<file path="src/rtl/regfile_rmw_arbiter_pkg.sv">
// Shared encodings for the register-file read-modify-write arbiter:
// op codes, FSM state type and default widths.
package rf_arb_pkg;

    localparam int unsigned DEF_DATA_W = 8;
    localparam int unsigned DEF_ADDR_W = 1;

    localparam logic OP_WRITE = 1'b0;
    localparam logic OP_ADD   = 1'b1;

    typedef enum logic [1:0] {
        IDLE,
        READ,
        WRITE,
        DONE
    } state_t;

endpackage

</file>
<file path="src/rtl/regfile_rmw_arbiter_if.sv">
// Requester and register-file signals of the RMW arbiter; slave = arbiter side,
// master = requesters plus register file.
interface regfile_rmw_arbiter_if
    import rf_arb_pkg::*;
#(
    parameter int unsigned DATA_W = DEF_DATA_W,
    parameter int unsigned ADDR_W = DEF_ADDR_W
);

    logic              req0_valid;
    logic              req0_op;
    logic [ADDR_W-1:0] req0_addr;
    logic [DATA_W-1:0] req0_data;
    logic              req0_ready;
    logic              req0_done;
    logic [DATA_W-1:0] req0_result;

    logic              req1_valid;
    logic              req1_op;
    logic [ADDR_W-1:0] req1_addr;
    logic [DATA_W-1:0] req1_data;
    logic              req1_ready;
    logic              req1_done;
    logic [DATA_W-1:0] req1_result;

    logic [ADDR_W-1:0] rf_read_register;
    logic [DATA_W-1:0] rf_read_data;
    logic              rf_write_enable;
    logic [ADDR_W-1:0] rf_write_register;
    logic [DATA_W-1:0] rf_write_data;

    logic              busy;

    modport slave (
        input  req0_valid, req0_op, req0_addr, req0_data,
        output req0_ready, req0_done, req0_result,
        input  req1_valid, req1_op, req1_addr, req1_data,
        output req1_ready, req1_done, req1_result,
        output rf_read_register,
        input  rf_read_data,
        output rf_write_enable, rf_write_register, rf_write_data,
        output busy
    );

    modport master (
        output req0_valid, req0_op, req0_addr, req0_data,
        input  req0_ready, req0_done, req0_result,
        output req1_valid, req1_op, req1_addr, req1_data,
        input  req1_ready, req1_done, req1_result,
        input  rf_read_register,
        output rf_read_data,
        input  rf_write_enable, rf_write_register, rf_write_data,
        input  busy
    );

endinterface

</file>
<file path="src/rtl/regfile_rmw_arbiter_rr.sv">
// Two-way round-robin grant with a last-grant pointer; reset favours requester 0.
module rr_arbiter2 (
    input  logic       clock,
    input  logic       reset,
    input  logic [1:0] valid,
    input  logic       accept,
    output logic [1:0] grant
);

    // Index that wins when both requesters are valid.
    logic prio_q;
    logic prio_d;

    always_comb begin
        grant = 2'b00;
        case (valid)
            2'b01:   grant = 2'b01;
            2'b10:   grant = 2'b10;
            2'b11:   grant = prio_q ? 2'b10 : 2'b01;
            default: grant = 2'b00;
        endcase
    end

    always_comb begin
        prio_d = prio_q;
        if (accept) begin
            prio_d = grant[0];
        end
    end

    always_ff @(posedge clock) begin
        if (reset) begin
            prio_q <= 1'b0;
        end else begin
            prio_q <= prio_d;
        end
    end

endmodule

</file>
<file path="src/rtl/regfile_rmw_arbiter.sv">
// Two-requester read-modify-write arbiter in front of a register file.
// Define RMW_ARB_SATURATE_EN to make ADD saturate at all-ones instead of wrapping.
module regfile_rmw_arbiter
    import rf_arb_pkg::*;
#(
    parameter int unsigned DATA_W = DEF_DATA_W,
    parameter int unsigned ADDR_W = DEF_ADDR_W
) (
    input  logic                  clock,
    input  logic                  reset,
    regfile_rmw_arbiter_if.slave  bus
);

    state_t            state_q, state_d;
    logic              op_q, op_d;
    logic [ADDR_W-1:0] addr_q, addr_d;
    logic [DATA_W-1:0] data_q, data_d;
    logic              owner_q, owner_d;
    logic [DATA_W-1:0] rdata_q, rdata_d;

    logic [1:0]        grant;
    logic              accept;
    logic [DATA_W:0]   sum_wide;
    logic [DATA_W-1:0] add_value;

    // Grants are only offered in IDLE and never while reset is high.
    assign accept = (state_q == IDLE) && !reset && (grant != 2'b00);

    rr_arbiter2 u_rr (
        .clock  (clock),
        .reset  (reset),
        .valid  ({bus.req1_valid, bus.req0_valid}),
        .accept (accept),
        .grant  (grant)
    );

    always_ff @(posedge clock) begin
        if (reset) begin
            state_q <= IDLE;
        end else begin
            state_q <= state_d;
        end
    end

    always_comb begin
        state_d = state_q;
        case (state_q)
            IDLE:    if (accept) state_d = READ;
            READ:    state_d = WRITE;
            WRITE:   state_d = DONE;
            DONE:    state_d = IDLE;
            default: state_d = IDLE;
        endcase
    end

    always_comb begin
        op_d    = op_q;
        addr_d  = addr_q;
        data_d  = data_q;
        owner_d = owner_q;
        rdata_d = rdata_q;
        if (accept) begin
            owner_d = grant[1];
            op_d    = grant[1] ? bus.req1_op   : bus.req0_op;
            addr_d  = grant[1] ? bus.req1_addr : bus.req0_addr;
            data_d  = grant[1] ? bus.req1_data : bus.req0_data;
        end
        if (state_q == READ) begin
            rdata_d = bus.rf_read_data;
        end
    end

    always_ff @(posedge clock) begin
        if (reset) begin
            op_q    <= OP_WRITE;
            addr_q  <= '0;
            data_q  <= '0;
            owner_q <= 1'b0;
            rdata_q <= '0;
        end else begin
            op_q    <= op_d;
            addr_q  <= addr_d;
            data_q  <= data_d;
            owner_q <= owner_d;
            rdata_q <= rdata_d;
        end
    end

    always_comb begin
        sum_wide = {1'b0, rdata_q} + {1'b0, data_q};
`ifdef RMW_ARB_SATURATE_EN
        add_value = sum_wide[DATA_W] ? '1 : sum_wide[DATA_W-1:0];
`else
        add_value = sum_wide[DATA_W-1:0];
`endif
    end

    // Outputs are forced low for the whole reset cycle, including mid-operation.
    always_comb begin
        bus.req0_ready        = 1'b0;
        bus.req1_ready        = 1'b0;
        bus.req0_done         = 1'b0;
        bus.req1_done         = 1'b0;
        bus.req0_result       = '0;
        bus.req1_result       = '0;
        bus.rf_read_register  = '0;
        bus.rf_write_enable   = 1'b0;
        bus.rf_write_register = '0;
        bus.rf_write_data     = '0;
        bus.busy              = 1'b0;
        if (!reset) begin
            bus.busy = (state_q != IDLE);
            case (state_q)
                IDLE: begin
                    bus.req0_ready = grant[0];
                    bus.req1_ready = grant[1];
                end
                READ: begin
                    bus.rf_read_register = addr_q;
                end
                WRITE: begin
                    bus.rf_write_enable   = 1'b1;
                    bus.rf_write_register = addr_q;
                    bus.rf_write_data     = (op_q == OP_ADD) ? add_value : data_q;
                end
                DONE: begin
                    if (owner_q) begin
                        bus.req1_done   = 1'b1;
                        bus.req1_result = rdata_q;
                    end else begin
                        bus.req0_done   = 1'b1;
                        bus.req0_result = rdata_q;
                    end
                end
                default: ;
            endcase
        end
    end

endmodule
</file>
<file path="src/flat_wrapper.sv">
// flat-port wrapper written by rule: the top's interface ports become plain ports
module regfile_rmw_arbiter_flat import rf_arb_pkg::*;
#(
    parameter int unsigned DATA_W = DEF_DATA_W,
    parameter int unsigned ADDR_W = DEF_ADDR_W
)
  (clock, reset, bus_req0_valid, bus_req0_op, bus_req0_addr, bus_req0_data, bus_req0_ready, bus_req0_done, bus_req0_result, bus_req1_valid, bus_req1_op, bus_req1_addr, bus_req1_data, bus_req1_ready, bus_req1_done, bus_req1_result, bus_rf_read_register, bus_rf_read_data, bus_rf_write_enable, bus_rf_write_register, bus_rf_write_data, bus_busy);
  regfile_rmw_arbiter_if #(.DATA_W(DATA_W), .ADDR_W(ADDR_W)) bus_i ();
  input  logic clock;
  input  logic reset;
  input wire logic [$bits(bus_i.req0_valid)-1:0] bus_req0_valid;
  input wire logic [$bits(bus_i.req0_op)-1:0] bus_req0_op;
  input wire logic [$bits(bus_i.req0_addr)-1:0] bus_req0_addr;
  input wire logic [$bits(bus_i.req0_data)-1:0] bus_req0_data;
  output wire logic [$bits(bus_i.req0_ready)-1:0] bus_req0_ready;
  output wire logic [$bits(bus_i.req0_done)-1:0] bus_req0_done;
  output wire logic [$bits(bus_i.req0_result)-1:0] bus_req0_result;
  input wire logic [$bits(bus_i.req1_valid)-1:0] bus_req1_valid;
  input wire logic [$bits(bus_i.req1_op)-1:0] bus_req1_op;
  input wire logic [$bits(bus_i.req1_addr)-1:0] bus_req1_addr;
  input wire logic [$bits(bus_i.req1_data)-1:0] bus_req1_data;
  output wire logic [$bits(bus_i.req1_ready)-1:0] bus_req1_ready;
  output wire logic [$bits(bus_i.req1_done)-1:0] bus_req1_done;
  output wire logic [$bits(bus_i.req1_result)-1:0] bus_req1_result;
  output wire logic [$bits(bus_i.rf_read_register)-1:0] bus_rf_read_register;
  input wire logic [$bits(bus_i.rf_read_data)-1:0] bus_rf_read_data;
  output wire logic [$bits(bus_i.rf_write_enable)-1:0] bus_rf_write_enable;
  output wire logic [$bits(bus_i.rf_write_register)-1:0] bus_rf_write_register;
  output wire logic [$bits(bus_i.rf_write_data)-1:0] bus_rf_write_data;
  output wire logic [$bits(bus_i.busy)-1:0] bus_busy;
  assign bus_i.req0_valid = bus_req0_valid;
  assign bus_i.req0_op = bus_req0_op;
  assign bus_i.req0_addr = bus_req0_addr;
  assign bus_i.req0_data = bus_req0_data;
  assign bus_req0_ready = bus_i.req0_ready;
  assign bus_req0_done = bus_i.req0_done;
  assign bus_req0_result = bus_i.req0_result;
  assign bus_i.req1_valid = bus_req1_valid;
  assign bus_i.req1_op = bus_req1_op;
  assign bus_i.req1_addr = bus_req1_addr;
  assign bus_i.req1_data = bus_req1_data;
  assign bus_req1_ready = bus_i.req1_ready;
  assign bus_req1_done = bus_i.req1_done;
  assign bus_req1_result = bus_i.req1_result;
  assign bus_rf_read_register = bus_i.rf_read_register;
  assign bus_i.rf_read_data = bus_rf_read_data;
  assign bus_rf_write_enable = bus_i.rf_write_enable;
  assign bus_rf_write_register = bus_i.rf_write_register;
  assign bus_rf_write_data = bus_i.rf_write_data;
  assign bus_busy = bus_i.busy;
  regfile_rmw_arbiter #(.DATA_W(DATA_W), .ADDR_W(ADDR_W)) u_core (.clock(clock), .reset(reset), .bus(bus_i));
endmodule
</file>
<file path="config.mk">
export PLATFORM = asap7
export DESIGN_NAME = regfile_rmw_arbiter_flat
export DESIGN_NICKNAME = d
export VERILOG_FILES = /design/src/rtl/regfile_rmw_arbiter_pkg.sv /design/src/rtl/regfile_rmw_arbiter_if.sv /design/src/rtl/regfile_rmw_arbiter_rr.sv /design/src/rtl/regfile_rmw_arbiter.sv /design/src/flat_wrapper.sv
export SDC_FILE = /design/constraint.sdc
export NUM_CORES = 1
export LEC_CHECK = 0
export ABC_AREA = 0
export BUFFER_PORTS_ARGS = -buffer_cell BUFx2_ASAP7_75t_R
export CAP_MARGIN = 20
export CORE_ASPECT_RATIO = 0.8
export CORE_UTILIZATION = 50
export CORNER = BC
export DETAILED_ROUTE_END_ITERATION = 10
export PLACE_DENSITY = 0.83
export SKIP_CTS_REPAIR_TIMING = 1
export SLEW_MARGIN = 0
export SYNTH_ARGS = -nofsm -noshare
export SYNTH_HDL_FRONTEND = slang
export SYNTH_SLANG_ARGS = --single-unit
</file>
<file path="constraint.sdc">
# times in ps, capacitances in fF
create_clock -name clock -period 560 [get_ports clock]
set_input_delay 112 -clock clock [delete_from_list [all_inputs] [get_ports clock]]
set_output_delay 112 -clock clock [all_outputs]
set_load 5 [all_outputs]
</file>
==> results of run 1 <==
## power by group through the flow
| stage | clock network, mW | logic (mW) | registers (mW) |
|---|---|---|---|
| detailed placement | 0 | 0.0779 | 0.0995 |
| floorplan | 0 | 0.0863 | 0.0861 |
| finish | 0.0248 | 0.0780 | 0.0972 |
| global route | 0.0261 | 0.0818 | 0.0985 |
| CTS | 0.0249 | 0.0781 | 0.0972 |
| global placement | 0 | 0.0771 | 0.0993 |
## placed cells by master, fill, tap and decap left out
master	n
NOR2x1	20
NAND2x1	21
INVx1	17
OA222x2	1
AO221x1	1
OR2x2	3
DFFHQNx1	22
OAI21x1	10
AND3x1	6
OR3x1	9
AND4x1	2
OA211x2	20
BUFx2	66
AND2x2	19
XNOR2x2	3
XOR2x2	1
AOI211x1	1
AOI21x1	4
MAJx2	4
FAx1	1
AO21x1	17
OR4x1	4
OA21x2	3
AO21x2	1
## worst register-to-register path, stage delays in order, from the launching register on
cell and delay (ps):
DFFHQNx1 61, AND3x1 32, OAI21x1 51, NAND2x1 24
OA211x2 22
## synthesized netlist by cell type
cell type	n	area (um^2)
AND2x2	19	1.662
AND3x1	6	0.5249
AND4x1	2	0.2041
AO21x1	17	1.487
AO21x2	1	0.1021
AO221x1	1	0.1458
AOI211x1	1	0.1750
AOI21x1	4	0.4666
BUFx2	16	1.166
BUFx3	3	0.2624
BUFx4f	2	0.2333
BUFx6f	2	0.2916
DFFHQNx1	22	6.415
FAx1	1	0.2041
INVx1	17	0.7436
MAJx2	4	0.5249
NAND2x1	21	1.837
NOR2x1	20	1.750
OA211x2	20	2.333
OA21x2	3	0.3062
OA222x2	1	0.1750
OAI21x1	10	1.166
OR2x2	3	0.2624
OR3x1	9	0.7873
OR4x1	4	0.4082
XNOR2x2	3	0.4811
XOR2x2	1	0.1604
## per-layer routing
metal,up-vias,wire length [um]
M7,-,0
M2,999,187
M3,102,209
M6,0,0
M1,798,-
M5,0,34
M4,39,41
## final timing paths
check / to / start / slack (ps)
setup / recovery: bus_rf_write_data[7] / u_core.rdata_q[1] / 178
hold / removal: u_core.addr_q / u_core.addr_q / 51
setup reg to reg: u_core.data_q[3] / u_core.state_q[1] / 362
hold reg to reg: u_core.addr_q / u_core.addr_q / 51
## cells by family after synthesis
| group | count (synthesis) |
|---|---|
| adder cells (fa/ha/maj) | 5 |
| flip-flops | 22 |
| buffers and inverters | 40 |
| AO/OA/AOI/OAI | 58 |
| XOR/XNOR | 4 |
| AND/OR/NAND/NOR | 84 |
## registers in the layout, summed over array words and instances (netlist names)
| signal | count |
|---|---|
| u_core.rdata_q | 8 |
| u_core.state_q | 2 |
| u_core.owner_q | 1 |
| u_core.op_q | 1 |
| u_core.data_q | 8 |
| u_core.u_rr.prio_q | 1 |
| u_core.addr_q | 1 |
## layout make-up
| type | count | area, um^2 | share of cell area |
|---|---|---|---|
| multi-input cells | 151 | 15.16 | 0.5336 |
| repair buffers | 63 | 4.593 | 0.1616 |
| flip-flops and latches | 22 | 6.415 | 0.2258 |
| well taps | 44 | 1.283 | 0.04515 |
| clock buffers | 3 | 0.2187 | 0.007696 |
| inverters | 17 | 0.7436 | 0.02617 |
## per-stage QoR
step           power [mW]  instance area (um^2)  utilization
2_1_floorplan      0.1725                 24.28            -
3_3_place_gp       0.1764                 28.20       0.6147
3_5_place_dp       0.1774                 28.20       0.6147
4_1_cts            0.2002                 28.42       0.6195
5_1_grt            0.2064                 28.42       0.6195
6_report           0.2000                 28.42       0.6195
==> flow_summary.ini, run 1 <==
[run_status]
status = complete, no violations

[detailed_routing]
routed_wl_um = 472
wl_per_cell_um = 1.573
drt_first_pass_iters = 2
drt_iter0_drc = 42
viasPerCell = 6.460
drc = 0
num_vias = 1938
ant_nets = 0

[worst_setup_path]
cp_common_cell = OA211x2
crit_path_end_kind = primary output
start_kind = flop
max_stage_delay_ps = 59
critical_path_buf_inv_count = 1
cp.required_ps = 448
worst-path-stages = 7
crit_type = flop to primary output
path_cells = OA211x2 -> OR3x1 -> OA211x2 -> OR4x1 -> AND4x1 -> AO21x2 -> BUFx2
crit_family = compound AO/OA/AOI/OAI gates
cp_max_fo = 6
crit_arrival_ps = 270
worstRegToRegCells = 4
slowest_stage = DFFHQNx1

[timing]
tightest_slew_ps = 134.4
fin_crit_sh = 0.6817
setup_viol = 0
slew_headroom = 0.5801
drv_slew = 0
fin_skew_ps = 2.501
clock.fmax_mhz = 2620
hold_viol_final = 0
fin_hold_ws_ps = 51.47
tns_ps = 0
rsz0062_at_grt = false
setup_slack_ps = 178.3
layout_min_cycle_time_ps = 381.7

[place]
placedCellCount = 297
post-place-ws_ps = 194.7
gp_congestion = 0.5131
hpwlAfterDp_um = 380.4
io_buffers = 63

[flow_run]
maxCapViolCount = 0

[grt]
globalRoute.totalOverflow = 0
grt_max_degree = 24
grt_usage = 0.07541
grt_use_m3 = 0.1436
grt_pass1_wl_um = 801
m4_usage = 0.03429
grt_busiest_layer = M2
grt_util_m2 = 0.1623
first_global_vias = 1881

[power]
power_switching_share = 0.3804
powerDensity_nw_per_um2 = 7039
power.share.combinational = 0.390
p_switching_mw = 0.07608
p_int_mw = 0.1239
leakage_nw = 17.45
seq_power_share = 0.486
clockPowerShare = 0.124
irDropWorstVdd_v = 0.002231

[final_layout]
num_antenna_cells = 0
area_delta_synth_final_pct = 17.06
fillCellCount = 282
drive_gt1_frac = 0.4727
layout.cells.non_filler = 300
fin_nets = 291

[synth]
syn_avg_cell_area_um2 = 0.1140
syn_area_um2 = 24.28
yosysSeqAreaShare = 0.2643
synthCells = 213
netlist-cell-type-count = 27
synth_comb_area_leader = simple AND/OR/NAND/NOR gates
synthXorXnorAreaFrac = 0.02643
ys_ff_latch = 22
synth_compound_area_frac = 0.2619
synth_fp_nets = 246
yosys.area_share.simple = 0.3063
yosysWarningCount = 1
synthAdderAreaFrac = 0.03003

[cts]
cts_buffer_depth = 2
cts_tree = done
cts_sinks = 22
worstSkewPairLatency_ps = 35
cts_max_level = 1
cts_buffers = 3
root_buffer = BUFx2
path_clk_slew_ps = 26

[hold_path]
hold_path_depth = 2
min_path_type = flop to flop

[floorplanning]
dieHeight_um = 8.232
dieWidth_um = 9.790
io_pins = 64
core_um2 = 45.87
rows = 22
start_util = 0.5292
dieArea_um2 = 80.59
Note: power is estimated with default switching activity, not from simulation.
==> inputs of run 2 (changes only) <==
--- a/config.mk
+++ b/config.mk
@@ -9,10 +9,10 @@
 export BUFFER_PORTS_ARGS = -buffer_cell BUFx2_ASAP7_75t_R
 export CAP_MARGIN = 20
 export CORE_ASPECT_RATIO = 0.8
-export CORE_UTILIZATION = 50
+export CORE_UTILIZATION = 47
 export CORNER = BC
 export DETAILED_ROUTE_END_ITERATION = 10
-export PLACE_DENSITY = 0.83
+export PLACE_DENSITY = 0.82
 export SKIP_CTS_REPAIR_TIMING = 1
 export SLEW_MARGIN = 0
 export SYNTH_ARGS = -nofsm -noshare
==> constraint.sdc (replaced) <==
# times in ps, capacitances in fF
create_clock -name clock -period 340 [get_ports clock]
set_input_delay 68 -clock clock [delete_from_list [all_inputs] [get_ports clock]]
set_output_delay 68 -clock clock [all_outputs]
set_load 5 [all_outputs]
==> run 2 against run 1 <==
Hold slack lost 7.8 ps; final cell count up 1.3%; first-iteration DRC count is 7.1% lower; clock-buffer cell count did not move; sequential power up 64%; clock skew shrank 0.59 ps; routed wire length rose by 1.3%; utilization fell by 4.2 points; combinational power is 68% higher; non-clock buffer count rose by 2; worst setup slack worse by 170 ps; largest power group unchanged.
==> flow_summary.ini, run 2 (same netlist as run 1, synthesis figures left out) <==
[run_status]
status = complete, no violations

[grt]
grt_max_degree = 24
first_global_vias = 1928
globalRoute.totalOverflow = 0
grt_pass1_wl_um = 812
grt_usage = 0.07314

[worst_setup_path]
crit_type = flop to primary output
path_cells = OA211x2 -> OR3x1 -> OA211x2 -> OR4x1 -> AND4x1 -> AO21x2 -> BUFx2
cp.required_ps = 272
r2r_start = u_core.state_q[1]
worst-path-stages = 7
cp-startpoint = u_core.rdata_q[1]
crit_path_end = bus_rf_write_data[7]
max_stage_delay_ps = 59
cp_max_fo = 6
crit_arrival_ps = 266
worstRegToRegCells = 4
reg2reg_to = u_core.data_q[7]
critical_path_buf_inv_count = 1
crit_path_end_kind = primary output
regToRegSetupSlack_ps = 142
slowest_stage = DFFHQNx1
start_kind = flop
cp_common_cell = OA211x2
crit_family = compound AO/OA/AOI/OAI gates

[timing]
clock.fmax_mhz = 2998
rsz0062_at_grt = false
layout_min_cycle_time_ps = 333.5
tns_ps = 0
tightest_slew_ps = 134.2
setup_viol = 0
slew_headroom = 0.5805
drv_slew = 0
fin_crit_sh = 0.9810
hold_viol_final = 0
fin_skew_ps = 1.912
setup_slack_ps = 6.450

[final_layout]
num_antenna_cells = 0
mostFrequentLayoutCell = BUFx2
layout.cells.non_filler = 304
area_delta_synth_final_pct = 18.08
drive_gt1_frac = 0.4806
layout_common_cells = BUFx2 (66), NAND2x1 (21), DFFHQNx1 (21)
fin_nets = 293
fin_util = 0.5776
top_regs = u_core.data_q: 8 flops, u_core.rdata_q: 8 flops, u_core.state_q: 2 flops

[detailed_routing]
wl_m2_um = 183
wl_per_cell_um = 1.572
drt_first_pass_iters = 3
viasPerCell = 6.408
routed_wl_um = 478
drc = 0
m4_length_um = 53
ant_nets = 0
top_layer = M5
drt_iter0_drc = 39
wl_m3_um = 212
num_vias = 1948

[power]
p_total_mw = 0.3309
irDropWorstVdd_v = 0.003760
leakage_nw = 17.67
powerDensity_nw_per_um2 = 11540

[floorplanning]
dieHeight_um = 8.428
start_util = 0.4891
dieWidth_um = 10.04
rows = 23
dieArea_um2 = 84.58
core_um2 = 49.63
io_pins = 64

[cts]
root_buffer = BUFx2
cts_buffer_depth = 2
cts_max_level = 1
path_clk_slew_ps = 26
cts_buffers = 3
cts_sinks = 22
worstSkewPairLatency_ps = 34
cts_tree = done

[place]
gp_congestion = 0.5291
io_buffers = 63
post-place-ws_ps = 48.14
placedCellCount = 301
hpwlAfterDp_um = 392.5

[hold_path]
min_path_type = primary input to flop
hold_path_depth = 2

[flow_run]
maxCapViolCount = 0
## run 2: cell count changes in the layout (fill, tap and decap cells not counted), sizes merged
cell,delta
BUF,+2
## run 2: worst reg2reg max path: stages (launching register included)
cell and delay [ps]:
DFFHQNx1 61, AND3x1 32, OAI21x1 50, NAND2x1 25, OA211x2 22
## run 2: how the worst min path moves through the flow
stage                     slack, ps               from                end
after floorplan                  48  u_core.state_q[0]  u_core.state_q[1]
after global placement           50      u_core.addr_q      u_core.addr_q
after detailed placement         51  u_core.state_q[0]  u_core.state_q[1]
after CTS                        44              reset  u_core.state_q[1]
after global routing             44              reset  u_core.state_q[1]
final                            44              reset  u_core.state_q[1]
## run 2: per-layer routing
metal,vias up,GRT usage
M7,-,0
M6,0,0
M5,0,0.02092
M4,38,0.03594
M3,114,0.1383
M2,994,0.1631
M1,802,-
## run 2: area by class of cell
class                      count  area [um^2]
clock buffer                   3       0.2187
fill                         292        20.97
inverter                      17       0.7436
multi-input combinational    151        15.16
sequential                    22        6.430
tap                           46        1.341
timing repair buffer          65        4.768
## run 2: power breakdown
group,internal [mW],switching (mW)
Combinational,0.0689,0.0624
Sequential,0.124,0.0347
Clock,0.0121,0.0286
## run 2: per-stage QoR
stage	instance area, um^2	hold slack [ps]
floorplan	24.28	48.06
global placement	28.43	50.30
detailed placement	28.43	50.76
CTS	28.65	43.58
global route	28.66	44.09
finish	28.66	43.64
==> inputs of run 3 (changes only) <==
--- a/config.mk
+++ b/config.mk
@@ -9,12 +9,14 @@
 export BUFFER_PORTS_ARGS = -buffer_cell BUFx2_ASAP7_75t_R
 export CAP_MARGIN = 20
 export CORE_ASPECT_RATIO = 0.8
-export CORE_UTILIZATION = 47
+export CORE_UTILIZATION = 48
 export CORNER = BC
 export DETAILED_ROUTE_END_ITERATION = 10
-export PLACE_DENSITY = 0.82
+export PLACE_DENSITY = 0.83
 export SKIP_CTS_REPAIR_TIMING = 1
 export SLEW_MARGIN = 0
 export SYNTH_ARGS = -nofsm -noshare
 export SYNTH_HDL_FRONTEND = slang
+export SYNTH_HIERARCHICAL = 1
+export SYNTH_MINIMUM_KEEP_SIZE = 0
 export SYNTH_SLANG_ARGS = --single-unit
==> run 3 against run 2 <==
Critical endpoint unchanged; largest cell class unchanged; cell area up 7.9%; via count is 6.2% higher; first-iteration DRC count grew 7.7%.
==> flow_summary.ini, run 3 <==
[detailed_routing]
wl_m3_um = 234
drt_iter0_drc = 42
wl_per_cell_um = 1.676
viasPerCell = 6.631
m4_length_um = 48
num_vias = 2069
drt_first_pass_iters = 2
routed_wl_um = 523
ant_nets = 0
wl_m2_um = 209
drc = 0

[synth]
synthTopCellsByCount = INVx1 (24), DFFHQNx1 (22), NOR2x1 (21), OA211x2 (21), NAND2x1 (19)
yosys.area.top_type = DFFHQNx1
netlist-cell-type-count = 38
yosysSeqAreaShare = 0.2402
yosysWarningCount = 34
ys_ff_latch = 22
synth.most_common_cell = INVx1
ys_async_sr_fraction = 0
synth_fp_nets = 252
synth_area_leaders = DFFHQNx1 (24%), OA211x2 (9.2%), AOI211x1 (7.2%), NOR2x1 (6.9%), NAND2x1 (6.2%)
synth_top_area_share = 0.2402
synthFlopType = DFFHQNx1
syn_area_um2 = 26.71
synthCells = 219
syn_avg_cell_area_um2 = 0.1220

[power]
p_int_mw = 0.2155
leakage_nw = 17.93
powerDensity_nw_per_um2 = 11800
clockPowerShare = 0.113
p_total_mw = 0.3649
power_switching_share = 0.4096
seq_power_share = 0.464
p_switching_mw = 0.1495
irDropWorstVdd_v = 0.002592
power.share.combinational = 0.423

[cts]
cts_buffer_depth = 2
worstSkewPairLatency_ps = 35
cts_tree = done
cts_max_level = 1
cts_buffers = 3
path_clk_slew_ps = 27
cts_sinks = 22
root_buffer = BUFx2

[worst_setup_path]
max_stage_delay_ps = 59
cp_common_cell = OA211x2
reg2reg_to = u_core/u_rr/prio_q
slowest_stage = DFFHQNx1
crit_type = flop to primary output
start_kind = flop
crit_family = simple AND/OR/NAND/NOR gates
cp_max_fo = 6
critical_path_buf_inv_count = 1
crit_arrival_ps = 268
r2r_start = u_core/u_rr/prio_q
worstRegToRegCells = 6
worst-path-stages = 7
regToRegSetupSlack_ps = 134
path_cells = OA211x2 -> OR3x2 -> OR3x1 -> OA211x2 -> XOR2x2 -> AND2x4 -> BUFx2
crit_path_end_kind = primary output
cp-startpoint = u_core/rdata_q[1]
cp.required_ps = 272

[floorplanning]
io_pins = 64
dieHeight_um = 8.672
dieWidth_um = 10.34
dieArea_um2 = 89.67
start_util = 0.4989
core_um2 = 53.54
rows = 24

[final_layout]
mostFrequentLayoutCell = BUFx2
area_delta_synth_final_pct = 15.83
num_antenna_cells = 0
fin_nets = 299
drive_gt1_frac = 0.4621
layout_common_cells = BUFx2 (66), INVx1 (24), NOR2x1 (21), OA211x2 (21), DFFHQNx1 (21)
fillCellCount = 316
top_regs = u_core/data_q: 8 flops, u_core/rdata_q: 8 flops, u_core/state_q: 2 flops

[timing]
clock.fmax_mhz = 2980
setup_viol = 0
rsz0062_at_grt = false
drv_slew = 0
slew_headroom = 0.7163
fin_crit_sh = 0.9870
hold_viol_final = 0
tns_ps = 0
layout_min_cycle_time_ps = 335.6
fin_hold_ws_ps = 45.81
fin_skew_ps = 2.760
tightest_slew_ps = 90.78

[grt]
grt_max_degree = 21
grt_pass1_wl_um = 860
grt_usage = 0.07151
globalRoute.totalOverflow = 0
first_global_vias = 2033

[hold_path]
min_from = u_core/data_q[7]
hold_path_depth = 1
whs_endpoint = u_core/data_q[7]
min_path_type = flop to flop

[place]
gp_congestion = 0.5184
hpwlAfterDp_um = 428.1
io_buffers = 63

[run_status]
status = complete, no violations

[flow_run]
maxCapViolCount = 0
run 3: changes by cell type after synthesis, sizes merged, moves of 3 or more:
cell    delta
AND2      -14
AO21      -13
AOI211    +10
INV       +10
MAJ        -3
NOR3       +3
OA21       +3
OAI21      -3
run 3: per-stage QoR:
stage / area [um^2] / instances / utilization / setup slack [ps]
floorplan: 26.71 / 219 / - / 69.25
global placement: 30.71 / 309 / 0.5735 / 50.17
global route: 30.94 / 312 / 0.5779 / 1.477
finish: 30.94 / 312 / 0.5779 / 4.420
detailed placement: 30.71 / 309 / 0.5735 / 48.09
CTS: 30.92 / 312 / 0.5776 / 6.400
run 3: cells by family after synthesis:
group | share of synthesized area
flip-flops | 0.2402
buffers and inverters | 0.1343
XOR/XNOR | 0.03057
AND/OR/NAND/NOR | 0.2544
adder cells (fa/ha/maj) | 0.01255
AO/OA/AOI/OAI | 0.3281
run 3: power by group through the flow:
stage	registers, mW	clock network [mW]	logic (mW)
floorplan	0.147	0	0.172
global placement	0.172	0	0.152
detailed placement	0.173	0	0.154
CTS	0.169	0.0414	0.155
global route	0.171	0.0432	0.161
finish	0.169	0.0413	0.154
run 3: worst max-delay path by stage:
stage,to,slack (ps)
finish,bus_rf_write_data[7],4
global route,bus_rf_write_data[7],1
CTS,bus_rf_write_data[7],6
detailed placement,bus_rf_write_data[7],48
global placement,bus_rf_write_data[7],50
floorplan,bus_rf_write_data[7],69
run 3: metal layers:
layer  track usage  up-vias  part of all wire
M7               0        -                 0
M6               0        0                 0
M5         0.02550        0             0.061
M4         0.02615       36             0.092
M3          0.1357      130              0.45
M2          0.1609     1069              0.40
M1               -      834                 -
run 3: area by class of cell:
class	instances	area (um^2)	area share
multi-input combinational	145	16.71	0.5401
inverter	27	1.239	0.04006
sequential	22	6.430	0.2078
tap	48	1.400	0.04524
clock buffer	3	0.2187	0.007069
timing repair buffer	67	4.943	0.1598
run 3: worst reg2reg max path, delay by kind of cell, from the launching register on:
kind / cells / stage delay [ps]
AOI/OAI and AO/OA: 3 / 60
and+or+nand+nor: 2 / 65
buffers and inverters: 1 / 26
DFF: 1 / 50
